`src/rtl/uart_echo_pkg.sv`:
```
// Shared types and pad map for the UART echo user design.
// Contents: RX/TX state enums, pad index constants, driven-pad mask, byte width.
package uart_echo_pkg;

    typedef enum logic [1:0] {RX_IDLE, RX_START, RX_DATA, RX_STOP} rx_state_t;
    typedef enum logic [1:0] {TX_IDLE, TX_START, TX_DATA, TX_STOP} tx_state_t;

    localparam int unsigned BYTE_W       = 8;

    localparam int unsigned PIN_RST      = 0;
    localparam int unsigned PIN_RX       = 1;
    localparam int unsigned PIN_TX       = 2;
    localparam int unsigned PIN_BYTE_LSB = 3;
    localparam int unsigned PIN_FULL     = 11;
    localparam int unsigned PIN_FERR     = 12;
    localparam int unsigned PIN_OVF      = 13;

    // Pads [13:2] are outputs; everything else stays an input.
    localparam int unsigned            DRIVEN_W    = 14;
    localparam logic [DRIVEN_W-1:0]    DRIVEN_MASK = 14'h3FFC;

endpackage

```
`src/rtl/uart_byte_fifo.sv`:
```
// Small synchronous show-ahead byte FIFO between UART RX and TX.
// Ports: clk, rst (sync, active-high), push/din write side, pop/dout read side,
//        full/empty status derived from the occupancy count.
module uart_byte_fifo
    import uart_echo_pkg::*;
#(
    parameter int unsigned DEPTH = 4
) (
    input  logic              clk,
    input  logic              rst,
    input  logic              push,
    input  logic [BYTE_W-1:0] din,
    input  logic              pop,
    output logic [BYTE_W-1:0] dout,
    output logic              full,
    output logic              empty
);

    localparam int unsigned PTR_W = $clog2(DEPTH);
    localparam int unsigned CNT_W = PTR_W + 1;

    logic [BYTE_W-1:0] r_mem [DEPTH];
    logic [PTR_W-1:0]  r_wr_ptr;
    logic [PTR_W-1:0]  r_rd_ptr;
    logic [CNT_W-1:0]  r_count;
    logic              w_push_ok;
    logic              w_pop_ok;

    // A push into a full FIFO still lands when a pop frees the slot on the same edge.
    assign w_push_ok = push & (~full | pop);
    assign w_pop_ok  = pop & ~empty;

    assign full  = (r_count == CNT_W'(DEPTH));
    assign empty = (r_count == '0);
    assign dout  = r_mem[r_rd_ptr];

    // Storage needs no reset; only the pointers define validity.
    always_ff @(posedge clk) begin
        if (w_push_ok) begin
            r_mem[r_wr_ptr] <= din;
        end
    end

    // Pointers wrap naturally since DEPTH is a power of two.
    always_ff @(posedge clk) begin
        if (rst) begin
            r_wr_ptr <= '0;
            r_rd_ptr <= '0;
            r_count  <= '0;
        end else begin
            if (w_push_ok) begin
                r_wr_ptr <= r_wr_ptr + PTR_W'(1);
            end
            if (w_pop_ok) begin
                r_rd_ptr <= r_rd_ptr + PTR_W'(1);
            end
            case ({w_push_ok, w_pop_ok})
                2'b10:   r_count <= r_count + CNT_W'(1);
                2'b01:   r_count <= r_count - CNT_W'(1);
                default: r_count <= r_count;
            endcase
        end
    end

endmodule

```
`src/rtl/uart_echo_user_design.sv`:
```
// UART 8N1 echo: bytes received on pad 1 are buffered and re-sent on pad 2.
// Ports: clk, rst (sync, active-high), io_in (pad inputs, [1] = rx),
//        io_out ([2] tx, [10:3] last rx byte, [11] fifo_full, [12] frame_err, [13] overflow),
//        io_oeb (constant drive enables, low on [13:2]).
module uart_echo_user_design
    import uart_echo_pkg::*;
#(
    parameter int unsigned IO_WIDTH     = 28,
    parameter int unsigned CLKS_PER_BIT = 16,
    parameter int unsigned FIFO_DEPTH   = 4
) (
    input  logic                clk,
    input  logic                rst,
    input  logic [IO_WIDTH-1:0] io_in,
    output logic [IO_WIDTH-1:0] io_out,
    output logic [IO_WIDTH-1:0] io_oeb
);

    localparam int unsigned CNT_W = $clog2(CLKS_PER_BIT);
    localparam logic [CNT_W-1:0] CNT_LAST = CNT_W'(CLKS_PER_BIT - 1);
    localparam logic [CNT_W-1:0] CNT_HALF = CNT_W'(CLKS_PER_BIT / 2 - 1);

    logic              r_rx_meta;
    logic              r_rx_s;
    rx_state_t         r_rx_state;
    logic [CNT_W-1:0]  r_rx_cnt;
    logic [2:0]        r_rx_bit;
    logic [BYTE_W-1:0] r_rx_shift;
    logic              r_push;
    logic [BYTE_W-1:0] r_last_byte;
    logic              r_ferr;
    logic              r_ovf;
    logic              r_full;

    tx_state_t         r_tx_state;
    logic [CNT_W-1:0]  r_tx_cnt;
    logic [2:0]        r_tx_bit;
    logic [BYTE_W-1:0] r_tx_shift;
    logic              r_tx;

    logic [BYTE_W-1:0] w_fifo_dout;
    logic              w_fifo_full;
    logic              w_fifo_empty;
    logic              w_pop;
    logic              w_unused;

    assign w_unused = ^{io_in[IO_WIDTH-1:PIN_RX+1], io_in[PIN_RST]};

    // Two-flop synchroniser; idles high like the line.
    always_ff @(posedge clk) begin
        if (rst) begin
            r_rx_meta <= 1'b1;
            r_rx_s    <= 1'b1;
        end else begin
            r_rx_meta <= io_in[PIN_RX];
            r_rx_s    <= r_rx_meta;
        end
    end

    // RX FSM: mid-bit sampling; pushes one cycle after a good stop sample.
    always_ff @(posedge clk) begin
        if (rst) begin
            r_rx_state  <= RX_IDLE;
            r_rx_cnt    <= '0;
            r_rx_bit    <= '0;
            r_rx_shift  <= '0;
            r_push      <= 1'b0;
            r_last_byte <= '0;
            r_ferr      <= 1'b0;
        end else begin
            r_push <= 1'b0;
            case (r_rx_state)
                RX_IDLE: begin
                    if (!r_rx_s) begin
                        r_rx_state <= RX_START;
                        r_rx_cnt   <= '0;
                    end
                end
                RX_START: begin
                    if (r_rx_cnt == CNT_HALF) begin
                        r_rx_cnt   <= '0;
                        r_rx_bit   <= '0;
                        r_rx_state <= r_rx_s ? RX_IDLE : RX_DATA;
                    end else begin
                        r_rx_cnt <= r_rx_cnt + CNT_W'(1);
                    end
                end
                RX_DATA: begin
                    if (r_rx_cnt == CNT_LAST) begin
                        r_rx_cnt   <= '0;
                        r_rx_shift <= {r_rx_s, r_rx_shift[BYTE_W-1:1]};
                        r_rx_bit   <= r_rx_bit + 3'd1;
                        if (r_rx_bit == 3'd7) begin
                            r_rx_state <= RX_STOP;
                        end
                    end else begin
                        r_rx_cnt <= r_rx_cnt + CNT_W'(1);
                    end
                end
                RX_STOP: begin
                    if (r_rx_cnt == CNT_LAST) begin
                        r_rx_cnt   <= '0;
                        r_rx_state <= RX_IDLE;
                        if (r_rx_s) begin
                            r_push      <= 1'b1;
                            r_last_byte <= r_rx_shift;
                        end else begin
                            r_ferr <= 1'b1;
                        end
                    end else begin
                        r_rx_cnt <= r_rx_cnt + CNT_W'(1);
                    end
                end
                default: r_rx_state <= RX_IDLE;
            endcase
        end
    end

    // r_last_byte holds the byte being pushed while r_push is high.
    uart_byte_fifo #(
        .DEPTH (FIFO_DEPTH)
    ) u_fifo (
        .clk   (clk),
        .rst   (rst),
        .push  (r_push),
        .din   (r_last_byte),
        .pop   (w_pop),
        .dout  (w_fifo_dout),
        .full  (w_fifo_full),
        .empty (w_fifo_empty)
    );

    assign w_pop = (r_tx_state == TX_IDLE) && !w_fifo_empty;

    // Sticky overflow mirrors the FIFO's drop condition.
    always_ff @(posedge clk) begin
        if (rst) begin
            r_full <= 1'b0;
            r_ovf  <= 1'b0;
        end else begin
            r_full <= w_fifo_full;
            if (r_push && w_fifo_full && !w_pop) begin
                r_ovf <= 1'b1;
            end
        end
    end

    // TX FSM: idle state spends at least one cycle before the next start bit.
    always_ff @(posedge clk) begin
        if (rst) begin
            r_tx_state <= TX_IDLE;
            r_tx_cnt   <= '0;
            r_tx_bit   <= '0;
            r_tx_shift <= '0;
            r_tx       <= 1'b1;
        end else begin
            case (r_tx_state)
                TX_IDLE: begin
                    r_tx <= 1'b1;
                    if (w_pop) begin
                        r_tx_shift <= w_fifo_dout;
                        r_tx       <= 1'b0;
                        r_tx_cnt   <= '0;
                        r_tx_state <= TX_START;
                    end
                end
                TX_START: begin
                    if (r_tx_cnt == CNT_LAST) begin
                        r_tx_cnt   <= '0;
                        r_tx       <= r_tx_shift[0];
                        r_tx_shift <= {1'b0, r_tx_shift[BYTE_W-1:1]};
                        r_tx_bit   <= '0;
                        r_tx_state <= TX_DATA;
                    end else begin
                        r_tx_cnt <= r_tx_cnt + CNT_W'(1);
                    end
                end
                TX_DATA: begin
                    if (r_tx_cnt == CNT_LAST) begin
                        r_tx_cnt <= '0;
                        if (r_tx_bit == 3'd7) begin
                            r_tx       <= 1'b1;
                            r_tx_state <= TX_STOP;
                        end else begin
                            r_tx       <= r_tx_shift[0];
                            r_tx_shift <= {1'b0, r_tx_shift[BYTE_W-1:1]};
                            r_tx_bit   <= r_tx_bit + 3'd1;
                        end
                    end else begin
                        r_tx_cnt <= r_tx_cnt + CNT_W'(1);
                    end
                end
                TX_STOP: begin
                    if (r_tx_cnt == CNT_LAST) begin
                        r_tx_cnt   <= '0;
                        r_tx_state <= TX_IDLE;
                    end else begin
                        r_tx_cnt <= r_tx_cnt + CNT_W'(1);
                    end
                end
                default: r_tx_state <= TX_IDLE;
            endcase
        end
    end

    // Pad outputs are pure wiring of registers.
    always_comb begin
        io_out                              = '0;
        io_out[PIN_TX]                      = r_tx;
        io_out[PIN_BYTE_LSB +: BYTE_W]      = r_last_byte;
        io_out[PIN_FULL]                    = r_full;
        io_out[PIN_FERR]                    = r_ferr;
        io_out[PIN_OVF]                     = r_ovf;
    end

    assign io_oeb = ~(IO_WIDTH'(DRIVEN_MASK));

endmodule

```
`config.mk`:
```
export PLATFORM = asap7
export DESIGN_NAME = uart_echo_user_design
export DESIGN_NICKNAME = d
export VERILOG_FILES = /design/src/rtl/uart_echo_pkg.sv /design/src/rtl/uart_byte_fifo.sv /design/src/rtl/uart_echo_user_design.sv
export SDC_FILE = /design/constraint.sdc
export NUM_CORES = 1
export LEC_CHECK = 0
export ABC_CLOCK_PERIOD_IN_PS = 280
export BUFFER_PORTS_ARGS = -buffer_cell BUFx4_ASAP7_75t_R
export CORE_MARGIN = 3
export CORE_UTILIZATION = 58
export CORNER = TC
export CTS_BUF_LIST = BUFx8_ASAP7_75t_R
export DETAILED_ROUTE_END_ITERATION = 10
export GPL_TIMING_DRIVEN = 0
export PLACE_DENSITY = 0.89
export SLEW_MARGIN = 30
export SYNTH_ARGS = -nofsm -noshare
export SYNTH_HDL_FRONTEND = slang
export SYNTH_SLANG_ARGS = --single-unit
```
`constraint.sdc`:
```
# times in ps, capacitances in fF
create_clock -name clk -period 280 [get_ports clk]
set_clock_uncertainty 5 [all_clocks]
set_input_delay 28 -clock clk [delete_from_list [all_inputs] [get_ports clk]]
set_output_delay 28 -clock clk [all_outputs]
set_load 2 [all_outputs]
```
==> metrics.yaml, run 1 <==
outcome: "finished, final reports clean"
syn2layout_area_growth_pct: 11.4
placed_cell_area_um2: 70.4
leakage_nw: 73.2
reg2reg_slack_ps: 8
max-slew-margin-rel_pct: 72.6
slew_violations: 0
coreArea_um2: 108
synthDistinctLibCells: 38
rows: 38
dr.pass1.iters: 4
cts_tree: "built"
path_clk_slew_ps: 18
syn_inst: 515
hold_ws_ps: 11.3
finalHoldViolCount: 0
ys_seq_area_share_pct: 40.4
synthFlopType: "DFFHQNx1"
vdd_drop_max_uv: 6740
ff2ff_path_depth: 7
reg2reg_from: "r_tx_state[1]$_SDFFE_PP0P_"
min_period_over_period_pct: 97.2
final.fill_count: 548
fin_ws_ps: 7.83
crit_path_top_delay_cell: "DFFHQNx1"
whs_endpoint: "r_tx_shift[2]$_SDFFE_PP0P_"
postSynth.asyncResetShare_pct: 0
crit_path_start_kind: "register"
drtIter0Drc: 117
clk_latency_ps: 55
path_common_cell: "BUFx6f"
rsz0062_at_grt: "true"
grtUsageTotal_pct: 4.90
critPathRequiredTime_ps: 318
numPortBuffers: 13
drive_gt1_share_pct: 35.3
fmax_ghz: 3.67
pin_count: 86
cap_viol_max_count: 0
critPathKind: "reg2reg"
grt_pass1_wl_um: 1830
hold_depth: 3
critPathBufInv: 3
grt_max_degree: 15
crit_chain: "BUFx6f -> AND2x4 -> OA31x2 -> AND3x1 -> BUFx6f -> BUFx12f -> OA21x2"
end_kind: "register"
wl_per_cell_um: 1.67
setup_viol_count_final: 0
dp_slack_ps: 4.99
synth_top_area_cell: "DFFHQNx1"
yosys-top-cells-area: "DFFHQNx1 40%, NAND2x1 11%, BUFx2 6.7%, OA21x2 6.3%, OA211x2 6.1%"
antenna_cells: 0
cts_root_buf: "BUFx8"
cpPeakStageDelay_ps: 55
place_hpwl_um: 895
min_period_ps: 272
grt_pass1_vias: 3903
synth.top_cell.area_share_pct: 40.4
hp-class: "in2reg"
place_congestion: 0.549
netlist_area_um2: 65.0
clockBufferDepth: 2
htreeDepth: 3
nets: 611
cts_sinks: 90
grt_overflow: 0
powerDensity_mw_per_mm2: 14200
avgSynthCellArea_um2: 0.126
cp_top_family: "buffers and inverters"
die_h_um: 16.6
worst_pin_slew_ps: 87.6
vias: 4071
crit_fanout: 10
cp.arrival_ps: 310
die-area_um2: 275
cts_resized: 0
drtAntennaViolNets: 0
dieWidth_um: 16.6
cts_buffers: 9
stdcell_area_um2: 72.4
worstHoldStart: "rst"
drc: 0
wl_um: 1110
yosys_warnings: 1
start_util_pct: 60.2
synth-seq-cells: 90
viasPerCell: 6.15
reg2reg_to: "u_fifo.r_mem[2][4]$_DFFE_PP_"
==> cells in the final DEF (no fill, tap or decap), types with 3 or more instances in the layout <==
master    instances
TIEHIx1          16
AND2x2           11
BUFx3             3
NAND2x1          82
BUFx8             9
NOR2x1           20
XOR2x2            4
TIELOx1          28
AO32x1            8
AOI21x1          10
OAI21x1           3
AO21x1           12
BUFx6f            7
OA21x2           40
OR2x2             6
DFFHQNx1         90
BUFx4            13
AND3x1            9
OA211x2          34
OR4x1             4
BUFx12f           3
BUFx2            61
OR3x1            24
INVx1            62
XNOR2x2           5
==> synth_stat cells (all sizes together), types with 2 or more instances <==
master / number
OR2: 6
AO221: 2
NAND3: 3
NAND2: 82
AND3: 9
OAI21: 3
OA21: 40
OR4: 5
OR3: 25
AO22: 2
XOR2: 4
NOR2: 20
BUF: 74
AO32: 8
OA211: 34
AO21: 12
DFFHQN: 90
INV: 59
XNOR2: 5
AOI21: 10
AND2: 12
==> worst reg2reg max path, stage delays in order (launching register included) <==
cell and delay [ps]:
DFFHQNx1 55, BUFx6f 24, AND2x4 26, OA31x2 47, AND3x1 37, BUFx6f 24
BUFx12f 21, OA21x2 23
==> flip-flops by register name (all words and copies together), names as in the netlist, named ones only <==
signal	count
r_push	1
r_tx	1
r_rx_shift	8
r_tx_cnt	4
r_rx_bit	3
r_tx_state	2
u_fifo.r_rd_ptr	2
r_last_byte	8
r_rx_cnt	4
r_rx_state	2
r_rx_s	1
r_tx_shift	8
r_tx_bit	3
r_ovf	1
r_rx_meta	1
u_fifo.r_count	3
r_full	1
r_ferr	1
u_fifo.r_mem	32
u_fifo.r_wr_ptr	2
==> cell type report <==
cell class	count	area [um^2]	share of cell area, %
Tie cell	44	1.92	2.66
Tap cell	76	2.22	3.06
Multi-Input combinational cell	290	29.6	40.8
Clock inverter	7	0.467	0.644
Buffer	72	6.36	8.78
Sequential cell	90	26.2	36.2
Timing Repair Buffer	15	1.49	2.05
Clock buffer	9	1.57	2.17
Inverter	59	2.58	3.56
==> worst max path at each step <==
stage	slack, ps	from	endpoint	depth (start not counted)
2_1_floorplan	17	r_rx_cnt[0]$_SDFFE_PP0P_	r_last_byte[5]$_SDFFE_PP0P_	7
6_report	8	r_tx_state[1]$_SDFFE_PP0P_	u_fifo.r_mem[2][4]$_DFFE_PP_	7
3_3_place_gp	9	r_tx_state[1]$_SDFFE_PP0P_	u_fifo.r_mem[1][6]$_DFFE_PP_	7
3_5_place_dp	5	r_tx_state[1]$_SDFFE_PP0P_	u_fifo.r_mem[1][4]$_DFFE_PP_	6
5_1_grt	-0.6	r_tx_state[1]$_SDFFE_PP0P_	u_fifo.r_mem[2][1]$_DFFE_PP_	7
4_1_cts	7	r_tx_state[1]$_SDFFE_PP0P_	u_fifo.r_mem[1][6]$_DFFE_PP_	7
==> cell families after synthesis <==
logic type	synth area share [%]
compound gates	19.5
fa+ha+maj	0.202
buf+inv	14.0
simple gates	23.5
flops	40.4
other cells	0.135
xor+xnor	2.22
==> report_power, final <==
group | total (W) | internal, W | switching (W)
Sequential | 0.000472 | 0.000443 | 0.0000293
Combinational | 0.000307 | 0.000159 | 0.000148
Clock | 0.000250 | 0.000118 | 0.000132
Total | 0.00103 | 0.000720 | 0.000310
==> through the flow <==
| stage | std cells | power [W] | util (%) | TNS (ps) |
|---|---|---|---|---|
| global route | 662 | 0.00106 | 67.0 | -0.712 |
| CTS | 663 | 0.00103 | 67.1 | 0 |
| finish | 662 | 0.00103 | 67.0 | 0 |
| global placement | 646 | 0.000786 | 65.2 | 0 |
| detailed placement | 646 | 0.000791 | 65.2 | 0 |
| floorplan | 557 | 0.000760 | - | 0 |
==> layer usage <==
metal	routed length (um)	global-route usage, %	part of all wire [%]	up-vias
M3	554	9.91	50	171
M7	0	0	0	-
M1	-	-	-	1730
M5	37	1.40	3.3	0
M2	438	10.7	40	2127
M6	0	0	0	0
M4	78	1.66	7.0	43
==> timing repair <==
| item | CTS | global route |
|---|---|---|
| hold buffers | 1 | 0 |
| setup endpoints to repair | 0 | 12 |
| setup buffers | 0 | 1 |
| endpoints found under the hold margin | 1 | 0 |
Note: power is estimated with default switching activity, not from simulation.
==> run 2: changes to the inputs <==
ABC_CLOCK_PERIOD_IN_PS = 309   (was 280)
CORE_UTILIZATION = 55   (was 58)
PLACE_DENSITY = 0.85   (was 0.89)
clock period = 309 ps   (was 280 ps; I/O delays follow)
==> metrics.yaml, run 2 (synthesis gave the netlist of run 1 again) <==
drive_gt1_share_pct: 35.4  # was 35.3%
grt_use_m2_pct: 9.93  # was 10.7%
nets: 612  # was 611
fmax_ghz: 3.65  # was 3.67 GHz
place_hpwl_um: 883  # was 895 um
numPortBuffers: 13  # unchanged
dp_slack_ps: 35.1  # was 4.99 ps
min_period_ps: 274  # was 272 ps
placed_cell_area_um2: 70.5  # was 70.4 um^2
finalHoldViolCount: 0  # unchanged
critPathRequiredTime_ps: 346  # was 318 ps
min_period_over_period_pct: 88.7  # was 97.2%
grt_most_used_layer: "M2"  # unchanged
dieWidth_um: 16.9  # was 16.6 um
p_int_w: 0.000650  # was 0.000720 W
final_util_pct: 63.7  # was 67.0%
final_common_cell: "DFFHQNx1"  # unchanged
max-slew-margin-rel_pct: 77.7  # was 72.6%
cts_sinks: 90  # unchanged
leakage_nw: 73.3  # was 73.2 nW
cp.arrival_ps: 311  # was 310 ps
worst_pin_slew_ps: 71.4  # was 87.6 ps
coreArea_um2: 114  # was 108 um^2
cts_root_buf: "BUFx8"  # unchanged
grt_pass1_vias: 3807  # was 3903
reg2reg_from: "r_tx_state[1]$_SDFFE_PP0P_"  # unchanged
grt_max_degree: 14  # was 15
startpoint: "r_tx_state[1]$_SDFFE_PP0P_"  # unchanged
hp-class: "in2reg"  # unchanged
start_util_pct: 57.2  # was 60.2%
setup.worst_path.end: "u_fifo.r_mem[1][6]$_DFFE_PP_"  # was u_fifo.r_mem[2][4]$_DFFE_PP_
m4_usage_pct: 1.67  # was 1.66%
stdcell_count: 663  # was 662
rsz0062_at_grt: "false"  # was true
powerDensity_mw_per_mm2: 12800  # was 14200 mW/mm^2
seqPwrFrac_pct: 46.4  # was 45.9%
syn2layout_area_growth_pct: 11.4  # about the same
antenna_cells: 0  # unchanged
die-area_um2: 285  # was 275 um^2
rows: 39  # was 38
worstHoldStart: "rst"  # unchanged
crit_chain: "BUFx6f -> AND2x4 -> OA31x2 -> NAND3x2 -> BUFx3 -> NAND2x1 -> OA21x2"  # was BUFx6f -> AND2x4 -> OA31x2 -> AND3x1 -> BUFx6f -> BUFx12f -> OA21x2
clk_latency_ps: 55  # about the same
crit_fanout: 10  # unchanged
regMostFlops: "u_fifo.r_mem"  # unchanged
cts_tree: "built"  # unchanged
slew_violations: 0  # unchanged
switching_share_pct: 29.7  # was 30.1%
outcome: "finished, final reports clean"  # unchanged
cts_buffers: 9  # unchanged
vias: 4120  # was 4071
p_comb_share_pct: 30.1  # was 29.8%
wl_per_cell_um: 1.68  # was 1.67 um
reg2reg_to: "u_fifo.r_mem[1][6]$_DFFE_PP_"  # was u_fifo.r_mem[2][4]$_DFFE_PP_
ff2ff_path_depth: 7  # unchanged
drtIter0Drc: 70  # was 117
crit_path_start_kind: "register"  # unchanged
viasPerCell: 6.21  # was 6.15
drc: 0  # unchanged
dp.cells: 648  # was 646
critPathKind: "reg2reg"  # unchanged
fin_ws_ps: 35.1  # was 7.83 ps
post-cts-setup-buffers: 0  # unchanged
clockBufferDepth: 2  # unchanged
clkPwrFrac_pct: 23.5  # was 24.3%
stdcell_area_um2: 72.4  # about the same
groute.layer.m3.usage_pct: 9.64  # was 9.91%
wl_um: 1110  # about the same
die_h_um: 16.9  # was 16.6 um
vdd_drop_max_uv: 6090  # was 6740 uV
htreeDepth: 3  # unchanged
crit_path_top_delay_cell: "DFFHQNx1"  # unchanged
dr.pass1.iters: 4  # unchanged
grt_overflow: 0  # unchanged
pin_count: 86  # unchanged
largest_reg_flops: 32  # unchanged
p_sw_w: 0.000274  # was 0.000310 W
grtUsageTotal_pct: 4.70  # was 4.90%
end_kind: "register"  # unchanged
setup_viol_count_final: 0  # unchanged
cap_viol_max_count: 0  # unchanged
reg2reg_slack_ps: 35  # was 8 ps
drtAntennaViolNets: 0  # unchanged
path_clk_slew_ps: 17  # was 18 ps
grt_pass1_wl_um: 1790  # was 1830 um
finalSetupTns_ps: 0  # unchanged
cpPeakStageDelay_ps: 54  # was 55 ps
place_congestion: 0.558  # was 0.549
layout_common_cells: "90 x DFFHQNx1, 82 x NAND2x1, 61 x INVx1, 61 x BUFx2, 40 x OA21x2"  # was 90 x DFFHQNx1, 82 x NAND2x1, 62 x INVx1
[run 2: cell types whose count changed in the layout (fill, tap and decap cells not counted), sizes merged]
cell  previous run  this run
INV             66        64
BUF             96        97
[run 2: what timing repair did]
item                                   4_1_cts  5_1_grt
hold buffers                                 0        1
resized for setup                            0        0
endpoints found under the hold margin        0        1
[run 2: how the worst min path moves through the flow]
stage                                             to  slack [ps]  cells past startpoint
after floorplan                 r_rx_meta$_SDFF_PP1_          36                      1
after global placement             r_rx_s$_SDFF_PP1_          42                      1
after detailed placement           r_rx_s$_SDFF_PP1_          43                      1
after CTS                       r_rx_meta$_SDFF_PP1_         0.6                      2
after global routing      r_tx_shift[0]$_SDFFE_PP0P_          14                      3
final                     r_tx_shift[0]$_SDFFE_PP0P_          14                      3
[run 2: cell type report]
| class | instances | area (um^2) |
|---|---|---|
| repair buffers | 14 | 1.40 |
| flip-flops and latches | 90 | 26.2 |
| inverters | 59 | 2.58 |
| clock buffers | 9 | 1.57 |
| multi-input cells | 290 | 29.6 |
| clock inverters | 5 | 0.306 |
| well taps | 78 | 2.27 |
| tie cells | 44 | 1.92 |
| fillers | 586 | 41.3 |
| plain buffers | 74 | 6.53 |
[run 2: metal layers]
layer | up-vias | routed length [um] | part of all wire [%]
M1 | 1730 | - | -
M2 | 2153 | 430 | 39
M3 | 191 | 544 | 49
M4 | 46 | 94 | 8.5
M5 | 0 | 42 | 3.8
M6 | 0 | 0 | 0
M7 | - | 0 | 0
[run 2: worst max-delay path: cells and delay by family, from the launching register on]
| family | cells | cell delay, ps |
|---|---|---|
| compound gates | 2 | 69 |
| buf+inv | 2 | 63 |
| flops | 1 | 54 |
| simple gates | 3 | 65 |
[run 2: power by group through the flow]
stage / Combinational (W) / Clock [W] / Sequential (W)
CTS: 0.000277 / 0.000219 / 0.000429
finish: 0.000278 / 0.000217 / 0.000428
detailed placement: 0.000276 / 0 / 0.000441
global route: 0.000292 / 0.000229 / 0.000430
global placement: 0.000273 / 0 / 0.000440
floorplan: 0.000251 / 0 / 0.000437
[run 2: stage by stage]
step / power (W) / hold WS, ps
after floorplan: 0.000689 / 36.0
after detailed placement: 0.000716 / 42.7
final: 0.000924 / 14.1
after global placement: 0.000713 / 41.6
after global routing: 0.000950 / 14.4
after CTS: 0.000924 / 0.634
